<file path="src/rtl/mem_arbiter.sv">
// -----------------------------------------------------------------------------
// mem_arbiter
//   Single-port arbiter between instruction fetch (IF) and load/store (MEM)
//   for a byte-wide unified RAM with one cycle of read latency. Multi-byte
//   accesses are serialised byte by byte, little-endian. MEM wins ties in
//   IDLE. A started transaction always runs to completion.
//
// Ports
//   clk, rst               clock (rising edge), synchronous active-high reset
//   if_req/if_addr         fetch request (word, held until if_done)
//   if_data/if_done        fetched word and one-cycle completion pulse
//   mem_req/mem_we/mem_len load/store request, 1=store, len 00=1B 01=2B 1x=4B
//   mem_addr/mem_wdata     byte address and store data (low n bytes used)
//   mem_rdata/mem_done     zero-extended load data and completion pulse
//   ram_a/ram_dout/ram_wr  registered RAM address, write byte, write enable
//   ram_din                RAM read byte, valid one cycle after its address
//   stall_if/stall_mem     combinational stall requests to the pipeline
//
// Build option
//   FETCH_BUFFER_EN        adds a one-entry fetch buffer; a hit completes
//                          the fetch one cycle after acceptance without any
//                          RAM traffic. Stores overlapping the entry kill it.
// -----------------------------------------------------------------------------
module mem_arbiter #(
    parameter int ADDR_W     = 32,
    parameter int BUF_ADDR_W = 30
) (
    input  logic              clk,
    input  logic              rst,
    input  logic              if_req,
    input  logic [ADDR_W-1:0] if_addr,
    output logic [31:0]       if_data,
    output logic              if_done,
    input  logic              mem_req,
    input  logic              mem_we,
    input  logic [1:0]        mem_len,
    input  logic [ADDR_W-1:0] mem_addr,
    input  logic [31:0]       mem_wdata,
    output logic [31:0]       mem_rdata,
    output logic              mem_done,
    input  logic [7:0]        ram_din,
    output logic [7:0]        ram_dout,
    output logic [ADDR_W-1:0] ram_a,
    output logic              ram_wr,
    output logic              stall_if,
    output logic              stall_mem
);

    typedef enum logic [1:0] {IDLE, IF_RD, MEM_RD, MEM_WR} state_e;

    state_e            state_q, state_d;
    logic [2:0]        cnt_q, cnt_d;         // cycles spent in the current access
    logic [2:0]        n_q, n_d;             // access length in bytes: 1, 2 or 4
    logic [ADDR_W-1:0] addr_q, addr_d;       // address of the next byte to drive
    logic [31:0]       wdata_q, wdata_d;     // store data, shifted down one byte per write
    logic [31:0]       asm_q, asm_d;         // read assembly buffer
    logic [31:0]       if_data_q, if_data_d;
    logic [31:0]       mem_rdata_q, mem_rdata_d;
    logic              if_done_q, if_done_d;
    logic              mem_done_q, mem_done_d;
    logic [ADDR_W-1:0] ram_a_q, ram_a_d;
    logic [7:0]        ram_dout_q, ram_dout_d;
    logic              ram_wr_q, ram_wr_d;
    logic [31:0]       asm_next;             // assembly buffer with this cycle's ram_din merged
    logic              fb_hit;
    logic [31:0]       fb_word;

`ifdef FETCH_BUFFER_EN
    logic                  fb_valid_q, fb_valid_d;
    logic [BUF_ADDR_W-1:0] fb_tag_q, fb_tag_d;
    logic [31:0]           fb_data_q, fb_data_d;

    assign fb_hit  = fb_valid_q && (fb_tag_q == if_addr[ADDR_W-1 -: BUF_ADDR_W]);
    assign fb_word = fb_data_q;
`else
    assign fb_hit  = 1'b0;
    assign fb_word = 32'h0;
`endif

    function automatic logic [2:0] len_to_n(input logic [1:0] len);
        case (len)
            2'b00:   return 3'd1;
            2'b01:   return 3'd2;
            default: return 3'd4;
        endcase
    endfunction

    // NOTE: every variable gets its hold/idle value first so no path through
    // the case statements leaves one unassigned and infers a latch.
    always_comb begin
        state_d     = state_q;
        cnt_d       = cnt_q;
        n_d         = n_q;
        addr_d      = addr_q;
        wdata_d     = wdata_q;
        asm_d       = asm_q;
        if_data_d   = if_data_q;
        mem_rdata_d = mem_rdata_q;
        ram_a_d     = ram_a_q;
        ram_dout_d  = ram_dout_q;
        if_done_d   = 1'b0;
        mem_done_d  = 1'b0;
        ram_wr_d    = 1'b0;
`ifdef FETCH_BUFFER_EN
        fb_valid_d  = fb_valid_q;
        fb_tag_d    = fb_tag_q;
        fb_data_d   = fb_data_q;
        // A byte being written this cycle that falls inside the buffered word
        // makes the entry stale.
        if (ram_wr_q && (ram_a_q[ADDR_W-1 -: BUF_ADDR_W] == fb_tag_q))
            fb_valid_d = 1'b0;
`endif

        // In cycle cnt (cnt >= 1) ram_din carries byte cnt-1.
        asm_next = asm_q;
        case (cnt_q)
            3'd1:    asm_next[7:0]   = ram_din;
            3'd2:    asm_next[15:8]  = ram_din;
            3'd3:    asm_next[23:16] = ram_din;
            3'd4:    asm_next[31:24] = ram_din;
            default: ;
        endcase

        case (state_q)
            IDLE: begin
                // The requester still holds req during its done cycle, so no
                // acceptance happens while a done pulse is out.
                if (!(if_done_q || mem_done_q)) begin
                    if (mem_req) begin
                        state_d  = mem_we ? MEM_WR : MEM_RD;
                        n_d      = len_to_n(mem_len);
                        cnt_d    = 3'd0;
                        asm_d    = 32'h0;
                        ram_a_d  = mem_addr;
                        addr_d   = mem_addr + ADDR_W'(1);
                        ram_wr_d = mem_we;
                        wdata_d  = {8'h00, mem_wdata[31:8]};
                        if (mem_we)
                            ram_dout_d = mem_wdata[7:0];
                    end else if (if_req) begin
                        if (fb_hit) begin
                            if_done_d = 1'b1;
                            if_data_d = fb_word;
                        end else begin
                            state_d = IF_RD;
                            n_d     = 3'd4;
                            cnt_d   = 3'd0;
                            asm_d   = 32'h0;
                            ram_a_d = if_addr;
                            addr_d  = if_addr + ADDR_W'(1);
`ifdef FETCH_BUFFER_EN
                            // Tag is taken now; the entry only becomes valid
                            // again when this fetch completes.
                            fb_tag_d   = if_addr[ADDR_W-1 -: BUF_ADDR_W];
                            fb_valid_d = 1'b0;
`endif
                        end
                    end
                end
            end

            IF_RD, MEM_RD: begin
                if (cnt_q == n_q) begin
                    state_d = IDLE;
                    if (state_q == IF_RD) begin
                        if_done_d = 1'b1;
                        if_data_d = asm_next;
`ifdef FETCH_BUFFER_EN
                        fb_valid_d = 1'b1;
                        fb_data_d  = asm_next;
`endif
                    end else begin
                        mem_done_d  = 1'b1;
                        mem_rdata_d = asm_next;
                    end
                end else begin
                    asm_d = asm_next;
                    cnt_d = cnt_q + 3'd1;
                    // Addresses run one cycle ahead of the returning data.
                    if (cnt_q + 3'd1 < n_q) begin
                        ram_a_d = addr_q;
                        addr_d  = addr_q + ADDR_W'(1);
                    end
                end
            end

            MEM_WR: begin
                if (cnt_q + 3'd1 < n_q) begin
                    ram_wr_d   = 1'b1;
                    ram_a_d    = addr_q;
                    addr_d     = addr_q + ADDR_W'(1);
                    ram_dout_d = wdata_q[7:0];
                    wdata_d    = {8'h00, wdata_q[31:8]};
                    cnt_d      = cnt_q + 3'd1;
                end else begin
                    state_d    = IDLE;
                    mem_done_d = 1'b1;
                end
            end

            default: state_d = IDLE;
        endcase
    end

    // NOTE: non-blocking assignments make every flop sample the pre-edge
    // values, so the order of statements in this block does not matter.
    always_ff @(posedge clk) begin
        if (rst) begin
            state_q     <= IDLE;
            cnt_q       <= 3'd0;
            n_q         <= 3'd0;
            addr_q      <= '0;
            wdata_q     <= 32'h0;
            asm_q       <= 32'h0;
            if_data_q   <= 32'h0;
            mem_rdata_q <= 32'h0;
            if_done_q   <= 1'b0;
            mem_done_q  <= 1'b0;
            ram_a_q     <= '0;
            ram_dout_q  <= 8'h00;
            ram_wr_q    <= 1'b0;
        end else begin
            state_q     <= state_d;
            cnt_q       <= cnt_d;
            n_q         <= n_d;
            addr_q      <= addr_d;
            wdata_q     <= wdata_d;
            asm_q       <= asm_d;
            if_data_q   <= if_data_d;
            mem_rdata_q <= mem_rdata_d;
            if_done_q   <= if_done_d;
            mem_done_q  <= mem_done_d;
            ram_a_q     <= ram_a_d;
            ram_dout_q  <= ram_dout_d;
            ram_wr_q    <= ram_wr_d;
        end
    end

`ifdef FETCH_BUFFER_EN
    always_ff @(posedge clk) begin
        if (rst) fb_valid_q <= 1'b0;
        else     fb_valid_q <= fb_valid_d;
    end

    // NOTE: tag and data storage carry no reset; the valid bit alone decides
    // whether their contents are ever used.
    always_ff @(posedge clk) begin
        fb_tag_q  <= fb_tag_d;
        fb_data_q <= fb_data_d;
    end
`endif

    assign if_data   = if_data_q;
    assign if_done   = if_done_q;
    assign mem_rdata = mem_rdata_q;
    assign mem_done  = mem_done_q;
    assign ram_a     = ram_a_q;
    assign ram_dout  = ram_dout_q;
    assign ram_wr    = ram_wr_q;
    assign stall_if  = ~rst & if_req  & ~if_done_q;
    assign stall_mem = ~rst & mem_req & ~mem_done_q;

endmodule

</file>
<file path="config.mk">
export PLATFORM = ihp-sg13g2
export DESIGN_NAME = mem_arbiter
export DESIGN_NICKNAME = d
export VERILOG_FILES = /design/src/rtl/mem_arbiter.sv
export SDC_FILE = /design/constraint.sdc
export NUM_CORES = 1
export LEC_CHECK = 0
export BUFFER_PORTS_ARGS = -buffer_cell sg13g2_buf_2
export CAP_MARGIN = 30
export CORE_MARGIN = 22
export CORE_UTILIZATION = 55
export CTS_CLUSTER_DIAMETER = 30
export DETAILED_ROUTE_END_ITERATION = 7
export PLACE_DENSITY_LB_ADDON = 0.15
export SETUP_SLACK_MARGIN = 0.5
export SYNTH_ARGS = -nofsm -noshare
export SYNTH_HDL_FRONTEND = slang
export SYNTH_SLANG_ARGS = --single-unit
</file>
<file path="constraint.sdc">
create_clock -name clk -period 1.9 [get_ports clk]
set_clock_uncertainty 0.1 [all_clocks]
set_input_delay 0.095 -clock clk [delete_from_list [all_inputs] [get_ports clk]]
set_output_delay 0.095 -clock clk [all_outputs]
set_load 0.005 [all_outputs]
</file>
## After elaboration in Yosys (flattened, before gate mapping)

Index checks and enable logic that the tools add are counted.

| cells by class | value |
|---|---|
| reductions and logical operators | 17 |
| add/sub/neg operators | 4 |
| muxes and demuxes | 55 |
| bitwise gates (word level) | 11 |
| eq/ne operators | 17 |
| $lt $le $gt $ge | 1 |

Operator list:

| kind | number |
|---|---|
| 32-bit two-way mux | 17 |
| 32-bit case mux with 3 select lines | 2 |
| 32-bit case mux with 2 select lines | 2 |
| 32-bit by 1-bit adder with 32-bit output (second input constant) | 3 |
| 8-bit two-way mux | 8 |
| 3-bit two-way mux | 7 |
| 8-bit case mux with 2 select lines | 1 |
| 4-bit AND reduction | 4 |
| 2-bit != test (second input constant) | 7 |
| 3-bit AND reduction | 4 |
| 2-bit two-way mux | 5 |
| 3-bit case mux with 3 select lines | 1 |
| 1-bit two-way mux | 8 |
| 1-bit NOT | 7 |
| 3-bit by 2-bit == test with 1-bit output (second input constant) | 2 |
| 2-bit case mux with 3 select lines | 1 |
| 3-bit case mux with 2 select lines | 1 |
| 2-bit nonzero test | 3 |
| 5-bit AND reduction | 1 |
| 1-bit AND | 4 |
| 2-bit by 1-bit == test with 1-bit output (second input constant) | 2 |
| 2-bit == test (second input constant) | 2 |
| 2-bit logical NOT | 2 |
| 1-bit case mux with 2 select lines | 2 |
| 9 further kinds | 9 |

| word-level totals | value |
|---|---|
| register bits after elaboration | 211 |
| output and inout bits | 109 |

## Logic depth before layout (Yosys ltp)

Gate-level depths: netlist (run 1).

| logic depth | value |
|---|---|
| word-level depth | 5 |
| mapped depth | 12 |

## Worst setup path before layout (run 1)

No wires, ideal clock.

| timing path | value |
|---|---|
| path kind | reg-to-reg |
| start point | register state_q[1] |
| end point | register addr_q[25] |
| setup time | 122 ps |
| data required time | 1678 ps |
| period minus slack after synthesis | 1730 ps |
| slack | 170 ps |
| cell stages (with the launch flop) | 12 |
| data arrival time | 1508 ps |
| path buffers | 4 |
| cells stage by stage | dfrbpq_1 > buf_8 > nor2_2 > buf_8 > mux2_2 > nand3_1 > buf_4 > nor4_2 > buf_8 > nand4_1 > xor2_1 > a21oi_2 |

| on the way | value |
|---|---|
| longest elaborated chain between the ends | 4 |
| elaborated cells between the ends (all ways) | 10 |
| those cells by class | 6 x eq/ne; 1 x mux; 3 x reduce/logical |

RTL lines:

| element | RTL line | source |
|---|---|---|
| start: declaration | 51 | `state_e state_q, state_d;` |
| start signal: assignment | 223 | `state_q <= state_d;` |
| 2-bit by 1-bit == test with 1-bit output or 2-bit == test (tied branches) | 124 | `case (state_q)` |
| 2-bit OR reduction | 124 |  |
| 2-bit != test (no line) | -- |  |
| 3-bit AND reduction (no line) | -- |  |
| end signal: assignment | 226 | `addr_q <= addr_d;` |
| end: declaration | 54 | `logic [ADDR_W-1:0] addr_q, addr_d;` |

Parallel ways exist; a longest one is shown, timed or not.
A chain may end at the register's enable or synchronous reset.

## Worst setup path after layout (run 1)

| timing path | value |
|---|---|
| start point | register state_q[0] |
| end point | register addr_q[17] |

Same word-level chain as after synthesis.

==> run_results.csv, run 1 <==
group,metric,value,unit
routing,drt_iter0_drc,1638,
clock_tree,clkTransAtPathRegs,20,ps
global_routing,track_usage,12.7,%
synth,synth-seq-cells,203,
timing,fin_crit_sh,100,%
worst_setup_path,criticalPathCategory,"reg2reg",
clock_tree,h-tree-depth,4,
global_routing,grt_pass1_vias,10900,
min_path,hold_depth,4,
pwr,powerDensity,677,mW/mm2
routing,first_pass_iters,5,
global_routing,grt_max_degree,17,
min_path,min_path_type,"in2reg",
synth,post-synth-top-count-cell,"nor2_1",
synth,synth_ff_type,"dfrbpq_1",
floorplan,dieHeight,231,um
floorplan,io_pins,220,
finish,num_antenna_cells,0,
floorplan,start_util,55.7,%
routing,wl_per_cell,38.7,um
timing,hold_viol_final,0,
synth,synthTopCellsByCount,"nor2_1, dfrbpq_1, nor3_1",
timing,fin_crit,1900,ps
finish,area_delta_synth_final,67.0,%
finish,final_net_count,1986,
worst_setup_path,endpoint_kind,"flop",
worst_setup_path,worstSetupStartpointType,"flop",
synth,syn_area_per_cell,16.6,um2
flow_run,maxCapViolations,0,
routing,via_per_inst,6.83,
routing,vias,13100,
synth,mappedNetlistArea,0.0193,mm2
timing,max_freq,0.526,GHz
clock_tree,cts_sinks,203,
timing,worst_pin_slew,266,ps
clock_tree,insertion_delay,390,ps
pwr,leakage,584,nW
synth,synth_area_leader_cell,"dfrbpq_1",
status,violations,"max-fanout violations",
clock_tree,clockRootBuffer,"buf_8",
placement,hpwl,34000,um
worst_setup_path,worst_r2r_endpoint,"addr_q[17]$_SDFFE_PP0P_",
clock_tree,clockBufferDepth,3,
routing,ant_nets,0,
global_routing,antenna_found_initial,0,
global_routing,grt_overflow,0,
worst_setup_path,ff2ff_setup_slack,0.4,ps
floorplan,die-area,0.0534,mm2
timing,drv_fanout,1,
placement,gp_congestion,0.566,
timing,holdWs,66.7,ps
timing,slew_headroom,89.4,%
floorplan,die_width,231,um
floorplan,rows,49,
pwr,max-vdd-ir-drop,13.6,mV
worst_setup_path,rr_worst_depth,11,
worst_setup_path,critPathRequiredTime,2060,ps
synth,synth_top_area_share,51.7,%
routing,wl,74100,um
synth,yosys-top-cells-area,"dfrbpq_1, nor2_1, mux2_1",
timing,slew_violations,0,
synth,synth_warnings,1,
timing,fin_setup_tns,0,ps
timing,rsz0062_at_grt,"yes",
synth,synth_cell_types,35,
worst_setup_path,crit_arrival,2060,ps
placement,io_buffers,219,
worst_setup_path,cp_max_fo,7,
worst_setup_path,crit_path_start,"state_q[0]$_SDFFE_PP0P_",
min_path,hold_start,"rst",
floorplan,nWellTaps,0,
synth,syn-instance-count,1158,
timing,setup_viol,0,
global_routing,grt_pass1_wl,79100,um
worst_setup_path,r2r-start,"state_q[0]$_SDFFE_PP0P_",
routing,drc,0,
floorplan,coreArea,0.0346,mm2
min_path,worst_hold_path.endpoint,"wdata_q[19]$_SDFFE_PP0P_",
status,status,"complete, but fails checks",
clock_tree,numCtsBuffers,75,
synth,yosysSeqAreaShare,51.7,%
finish,drive_gt1_share,41.1,%
finish,num-fill-cells,617,
clock_tree,cts_tree,"done",
## metrics by stage
step                cells  cell area, um2  util, %  power [mW]  worst slack (ps)
floorplan            1360           20800        -        9.16               181
global placement     1607           22900     66.3        10.1               102
detailed placement   1607           22900     66.3        10.2              10.9
CTS                  1865           29800     86.1        19.8               152
global route         1915           32200     93.0        22.2             -47.4
finish               1915           32200     93.0        21.8             0.403
## registers in the layout (all words and copies together) (netlist names)
name,count
addr_q,32
ram_wr,1
asm_q,32
if_done,1
ram_dout,8
cnt_q,3
wdata_q,24
n_q,3
mem_done,1
mem_rdata,32
ram_a,32
state_q,2
if_data,32
## worst max path at each step
stage,end,slack (ps)
floorplan,addr_q[25]$_SDFFE_PP0P_,180
global placement,addr_q[31]$_SDFFE_PP0P_,100
detailed placement,addr_q[30]$_SDFFE_PP0P_,10
CTS,addr_q[26]$_SDFFE_PP0P_,150
global route,addr_q[17]$_SDFFE_PP0P_,-50
finish,addr_q[17]$_SDFFE_PP0P_,0.4
## layout make-up
class / instances / area, um2 / share of cell area, %
flip-flops and latches: 203 / 9960 / 31.0
multi-input cells: 825 / 9730 / 30.3
clock inverters: 31 / 220 / 0.683
tie cells: 203 / 1470 / 4.58
inverters: 17 / 102 / 0.316
repair buffers: 550 / 6900 / 21.5
clock buffers: 86 / 3770 / 11.7
## routing by layer
layer   track usage (%)  up-vias  routed length [um]
Metal2             33.8     6279               35700
Metal5                0        -                 168
Metal3             18.3     1338               26600
Metal4            0.473       36               11600
Metal1                -     5422                   -
## worst max-delay path, cell delays in order, from the launching register on
cell and delay [ps]:
dfrbpq_2 190, nor2_2 90, buf_8 110, buf_16 80
mux2_1 150, nand3_1 160, nor4_2 180, buf_2 140
buf_2 120, nand3_1 160, xor2_1 160, a21oi_1 110
## timing repair
item                                   in CTS  in global routing
gates resized for setup                   222                314
hold buffers                               47                  0
setup endpoints to repair                 199                201
endpoints found under the hold margin     109                  0
gates cloned                                0                  0
pin swaps                                  96                160
setup buffers                              94                 50
## cell usage in the layout, fill, tap and decap left out, types with 7 or more instances in the layout
cell type and instances:
nand2_1 28, inv_2 15, a221oi_1 24, nand3_1 12
mux2_2 10, a21oi_1 34, nand4_1 12, buf_8 62
nand2_2 55, nor2_1 115, dfrbpq_2 7, xor2_1 19
dlygate4sd3_1 47, dfrbpq_1 196, a22oi_1 44, buf_4 8
nor3_1 33, a21oi_2 35, xnor2_1 15, nor3_2 84
tiehi 203, buf_2 265, and2_1 39, nor2_2 119
mux2_1 80, inv_1 27, buf_16 107, o21ai_1 32
buf_1 147
## kinds of logic after synthesis
| kind of cell | count (synthesis) | synth area share (%) |
|---|---|---|
| and+or+nand+nor | 530 | 22.5 |
| DFF | 203 | 51.7 |
| AOI/OAI and AO/OA | 171 | 9.24 |
| buffers and inverters | 129 | 5.43 |
| muxes | 90 | 8.53 |
| xor gates and xnor gates | 34 | 2.56 |
| other | 1 | 0.0377 |
## where the power goes
group	internal, mW	switching (mW)	total [mW]
logic	2.69	2.97	5.65
clock network	6.40	2.43	8.84
registers	6.87	0.407	7.28
(Power assumes the default switching activity.)
==> run 2, diff against run 1 <==
Settings changed: CELL_PAD_IN_SITES_DETAIL_PLACEMENT set to 1, CELL_PAD_IN_SITES_GLOBAL_PLACEMENT set to 2, CORE_UTILIZATION 55 to 37.
==> run 2 against run 1 <==
  * The run still ends with max-fanout violations unresolved
  * Routed wire length down 22%
  * Via count fell by 20%
  * Cell count grew 0.78%
  * Worst hold slack gained 3.5 ps
  * Flip-flop and latch count unchanged
  * Register-to-register slack improved by 120 ps
  * Critical path type unchanged
  * Highest routed layer is now Metal4
==> run_results.csv, run 2 (synthesis gave the netlist of run 1 again) <==
group,metric,value,unit
status,status,"complete, but fails checks",
status,violations,"max-fanout violations",
timing,slew_violations,0,
worst_setup_path,endpoint_kind,"flop",
floorplan,dieHeight,272,um
worst_setup_path,r2r-start,"state_q[0]$_SDFFE_PP0P_",
worst_setup_path,critical_path.most_common_cell,"buf_2",
pwr,seqPwrFrac,32.1,%
global_routing,grt_overflow,0,
clock_tree,cts_sinks,203,
clock_tree,numCtsBuffers,84,
clock_tree,clockRootBuffer,"buf_8",
worst_setup_path,cp_max_fo,4,
pwr,switching_share,23.4,%
routing,first_pass_iters,4,
timing,holdWs,70.2,ps
routing,drt_iter0_drc,412,
finish,final_cell_mix,"buf_2, tiehi, dfrbpq_1",
worst_setup_path,critical_path.cell_chain,"nor2_2 > buf_2 > buf_1 > mux2_1 > nand3_1 > buf_2 > or4_1 > buf_8 > nor3_2 > xnor2_1 > a21oi_1",
floorplan,coreArea,0.0517,mm2
routing,ant_nets,0,
floorplan,nWellTaps,0,
worst_setup_path,worstSetupStartpointType,"flop",
pwr,power_frac_comb,23.0,%
finish,drive_gt1_share,37.9,%
routing,via_per_inst,5.39,
global_routing,antenna_found_initial,0,
pwr,powerDensity,688,mW/mm2
clock_tree,insertion_delay,390,ps
timing,hold_viol_final,0,
pwr,max-vdd-ir-drop,17.0,mV
global_routing,track_usage,9.37,%
routing,wl_metal3,23700,um
timing,worst_pin_slew,259,ps
timing,max_freq,0.561,GHz
worst_setup_path,max_stage_delay,240,ps
worst_setup_path,crit_path_top_delay_cell,"or4_1",
timing,slew_headroom,89.7,%
worst_setup_path,rr_worst_depth,11,
global_routing,grt_max_degree,17,
worst_setup_path,criticalPathCategory,"reg2reg",
timing,fin_crit,1780,ps
global_routing,grt_pass1_wl,80000,um
routing,wl_metal4,875,um
min_path,hold_start,"mem_addr[19]",
timing,rsz0062_at_grt,"yes",
routing,wl,57600,um
pwr,leakage,1330,nW
worst_setup_path,crit_buf_inv,4,
worst_setup_path,worst_r2r_endpoint,"addr_q[31]$_SDFFE_PP0P_",
min_path,hold_depth,5,
clock_tree,h-tree-depth,4,
routing,drc,0,
worst_setup_path,critPathRequiredTime,2070,ps
finish,layout_commonest_cell,"buf_2",
placement,gp_congestion,0.529,
pwr,p_total,22.4,mW
floorplan,die_width,272,um
floorplan,die-area,0.0740,mm2
pwr,p_int,17.1,mW
timing,fin_setup_tns,0,ps
pwr,switchingPower,5.25,mW
worst_setup_path,crit_arrival,1950,ps
floorplan,io_pins,220,
timing,drv_fanout,1,
placement,hpwl,38400,um
floorplan,start_util,37.2,%
finish,area_delta_synth_final,69.1,%
finish,num_antenna_cells,0,
timing,fin_crit_sh,93.8,%
clock_tree,cts_tree,"done",
clock_tree,clkTransAtPathRegs,20,ps
min_path,worst_hold_path.endpoint,"ram_a[19]$_SDFFE_PP0P_",
placement,io_buffers,219,
routing,vias,10400,
pwr,p_clk_share,44.8,%
flow_run,maxCapViolations,0,
timing,setup_viol,0,
min_path,min_path_type,"in2reg",
routing,wl_metal2,32900,um
floorplan,rows,60,
timing,worst_slack,119,ps
clock_tree,clockBufferDepth,3,
placement,place_ws,-19.2,ps
finish,final_net_count,1983,
worst_setup_path,ff2ff_setup_slack,120,ps
routing,wl_per_cell,29.8,um
worst_setup_path,crit_family,"simple AND/OR/NAND/NOR gates",
global_routing,grt_pass1_vias,11000,
run 2: repair_timing:
action                                 4_1_cts  5_1_grt
hold buffers                                47        0
endpoints found under the hold margin       95        0
pin swaps                                   29      162
setup endpoints to repair                  192      202
setup buffers                               41       74
gates resized for setup                     53      400
run 2: layer usage:
metal	part of all wire (%)	global-route usage, %
Metal5	0	0
Metal2	57	23.9
Metal3	41	14.6
Metal4	1.5	0
run 2: worst register-to-register path, stage delays in order, from the launching register on:
cell      delay [ps]
dfrbpq_2         180
nor2_2           130
buf_2            130
buf_1             80
mux2_1           120
nand3_1          170
buf_2            140
or4_1            240
buf_8            100
nor3_2           100
xnor2_1          110
a21oi_1           70
run 2: stage by stage:
| stage | utilization (%) | cell area [um2] | std cells |
|---|---|---|---|
| after floorplan | - | 20800 | 1360 |
| after global placement | 44.8 | 23200 | 1624 |
| final | 62.9 | 32500 | 1930 |
| after CTS | 56.6 | 29200 | 1856 |
| after detailed placement | 44.8 | 23200 | 1624 |
| after global routing | 62.9 | 32500 | 1930 |
run 2: how the worst max path moves through the flow:
stage                                  from                       to  cells after the start
floorplan           state_q[0]$_SDFFE_PP0P_  addr_q[25]$_SDFFE_PP0P_                     11
global placement    state_q[0]$_SDFFE_PP0P_  addr_q[30]$_SDFFE_PP0P_                      8
detailed placement  state_q[0]$_SDFFE_PP0P_  addr_q[31]$_SDFFE_PP0P_                      8
CTS                 state_q[1]$_SDFFE_PP0P_  addr_q[20]$_SDFFE_PP0P_                     12
global route        state_q[0]$_SDFFE_PP0P_  addr_q[31]$_SDFFE_PP0P_                     11
finish              state_q[0]$_SDFFE_PP0P_  addr_q[31]$_SDFFE_PP0P_                     11
run 2: layout make-up:
type | count | area [um2]
inverter | 17 | 98.0
multi-input combinational | 825 | 9380
timing repair buffer | 538 | 6910
clock buffer | 100 | 4450
clock inverter | 44 | 278
tie | 203 | 1470
sequential | 203 | 9960
fill | 3181 | 19200
run 2: power by group through the flow:
stage | clock network [mW] | registers (mW) | logic [mW]
CTS | 10.1 | 7.17 | 3.61
global placement | 0 | 7.19 | 3.25
floorplan | 0 | 7.11 | 2.06
finish | 10.0 | 7.19 | 5.16
detailed placement | 0 | 7.20 | 3.28
global route | 10.3 | 7.26 | 5.57
==> run 3, diff against run 2 <==
Settings changed: CORE_UTILIZATION 37 to 38, CTS_BUF_LIST set to sg13g2_buf_8.
==> run 3 against run 2 <==
  * The flow still finishes with violations (max-fanout violations)
  * Maximum frequency shrank 1.3%
  * Largest cell class unchanged
  * Non-clock buffer count grew 29
  * Die area shrank 2.2%
  * Register-to-register slack lost 20 ps
  * Sequential power is essentially flat
==> run_results.csv, run 3 (synthesis gave the netlist of run 1 again) <==
group,metric,value,unit
status,status,"complete, but fails checks",
status,violations,"max-fanout violations",
routing,vias,10400,
floorplan,nWellTaps,0,
clock_tree,h-tree-depth,4,
clock_tree,numCtsBuffers,89,
global_routing,grt_pass1_wl,78900,um
worst_setup_path,endpoint_kind,"flop",
floorplan,die_width,269,um
finish,final_net_count,2017,
routing,via_per_inst,5.33,
routing,drt_iter0_drc,472,
timing,slew_headroom,89.4,%
pwr,powerDensity,594,mW/mm2
timing,holdWs,43.0,ps
routing,ant_nets,0,
global_routing,grt_pass1_vias,11200,
timing,max_freq,0.554,GHz
timing,slew_violations,0,
pwr,p_int,13.6,mW
min_path,min_path_type,"in2reg",
worst_setup_path,criticalPathCategory,"reg2reg",
clock_tree,clkTransAtPathRegs,20,ps
finish,area_delta_synth_final,58.3,%
global_routing,grt_max_degree,17,
clock_tree,cts_sinks,203,
routing,first_pass_iters,4,
placement,hpwl,38000,um
timing,fin_setup_tns,0,ps
clock_tree,insertion_delay,330,ps
pwr,power_frac_comb,28.2,%
timing,fin_crit_sh,95.0,%
floorplan,dieHeight,269,um
floorplan,coreArea,0.0501,mm2
pwr,switching_share,25.0,%
floorplan,die-area,0.0724,mm2
pwr,leakage,1280,nW
finish,layout_commonest_cell,"buf_2",
global_routing,track_usage,9.32,%
timing,rsz0062_at_grt,"yes",
floorplan,io_pins,220,
timing,worst_pin_slew,265,ps
global_routing,antenna_found_initial,0,
placement,gp_congestion,0.548,
finish,num-fill-cells,3249,
clock_tree,clockRootBuffer,"buf_8",
worst_setup_path,cp_max_fo,8,
pwr,seqPwrFrac,39.7,%
timing,hold_viol_final,0,
worst_setup_path,worstSetupStartpointType,"flop",
finish,num_antenna_cells,0,
placement,io_buffers,219,
routing,wl_metal3,22400,um
routing,wl,55100,um
timing,fin_crit,1800,ps
routing,wl_per_cell,28.2,um
finish,final_cell_mix,"buf_2, tiehi, dfrbpq_1",
clock_tree,cts_tree,"done",
floorplan,start_util,38.4,%
worst_setup_path,crit_arrival,1900,ps
pwr,max-vdd-ir-drop,36.8,mV
pwr,switchingPower,4.52,mW
clock_tree,clockBufferDepth,3,
routing,wl_metal4,1310,um
flow_run,maxCapViolations,0,
routing,drc,0,
worst_setup_path,critPathRequiredTime,1990,ps
timing,drv_fanout,1,
pwr,p_clk_share,32.2,%
global_routing,grt_overflow,0,
timing,setup_viol,0,
floorplan,rows,59,
finish,drive_gt1_share,38.7,%
routing,wl_metal2,31400,um
==> run 3: cell types whose count changed in the layout (fill, tap and decap cells not counted), moves of 17 or more <==
cell / delta
buf_1: +26
buf_16: -104
buf_2: +17
buf_8: +101
nor2_1: -18
nor2_2: +18
==> run 3: worst max-delay path: stages, from the launching register on <==
cell and delay (ps):
dfrbpq_1 180, nor2_2 150, buf_8 130, mux2_2 120, nand3_1 190, buf_2 140, buf_1 90, buf_8 100
nor3_1 180, nand2_1 100, xnor2_1 110, a21oi_1 90
==> run 3: area by class of cell <==
class / instances / area (um2) / share of cell area, %
inverter: 17 / 98.0 / 0.321
tie: 203 / 1470 / 4.83
sequential: 203 / 9960 / 32.7
multi-input combinational: 825 / 9480 / 31.1
timing repair buffer: 567 / 6790 / 22.3
clock inverter: 39 / 230 / 0.756
clock buffer: 104 / 2450 / 8.05
==> run 3: final timing paths <==
path / start / endpoint / slack, ps / cells past startpoint
worst max-delay path: state_q[0]$_SDFFE_PP0P_ / addr_q[9]$_SDFFE_PP0P_ / 100 / 11
worst min-delay path: if_req / n_q[2]$_SDFFE_PP0P_ / 40 / 4
worst max register to register: state_q[0]$_SDFFE_PP0P_ / addr_q[9]$_SDFFE_PP0P_ / 100 / 11
worst min register to register: ram_a[3]$_SDFFE_PP0P_ / ram_a[3]$_SDFFE_PP0P_ / 190 / 2
==> run 3: metrics by stage <==
step                instances  worst slack (ps)  power, mW  cell area (um2)  util (%)
finish                   1958              95.1       18.1            30500      60.8
global route             1958              17.8       18.9            30500      60.8
CTS                      1883               183       16.7            27500      55.0
detailed placement       1619              42.0       10.4            23000      45.9
global placement         1619              98.7       10.3            23000      45.9
floorplan                1360               181       9.16            20800         -
==> run 3: power by group through the flow <==
stage / registers (mW) / logic, mW / clock network [mW]
3_3_place_gp: 7.18 / 3.15 / 0
4_1_cts: 7.15 / 3.70 / 5.85
2_1_floorplan: 7.11 / 2.06 / 0
3_5_place_dp: 7.19 / 3.19 / 0
6_report: 7.18 / 5.10 / 5.83
5_1_grt: 7.24 / 5.52 / 6.10
==> run 3: per-layer routing <==
layer	part of all wire (%)	GRT usage, %
Metal3	41	14.4
Metal2	57	23.7
Metal5	0	0
Metal4	2.4	0.197
==> run 3: what timing repair did <==
item,4_1_cts,5_1_grt
setup buffers,85,75
endpoints found under the hold margin,37,0
setup endpoints to repair,192,202
resized for setup,129,357
pin swaps,77,148
hold buffers,36,0
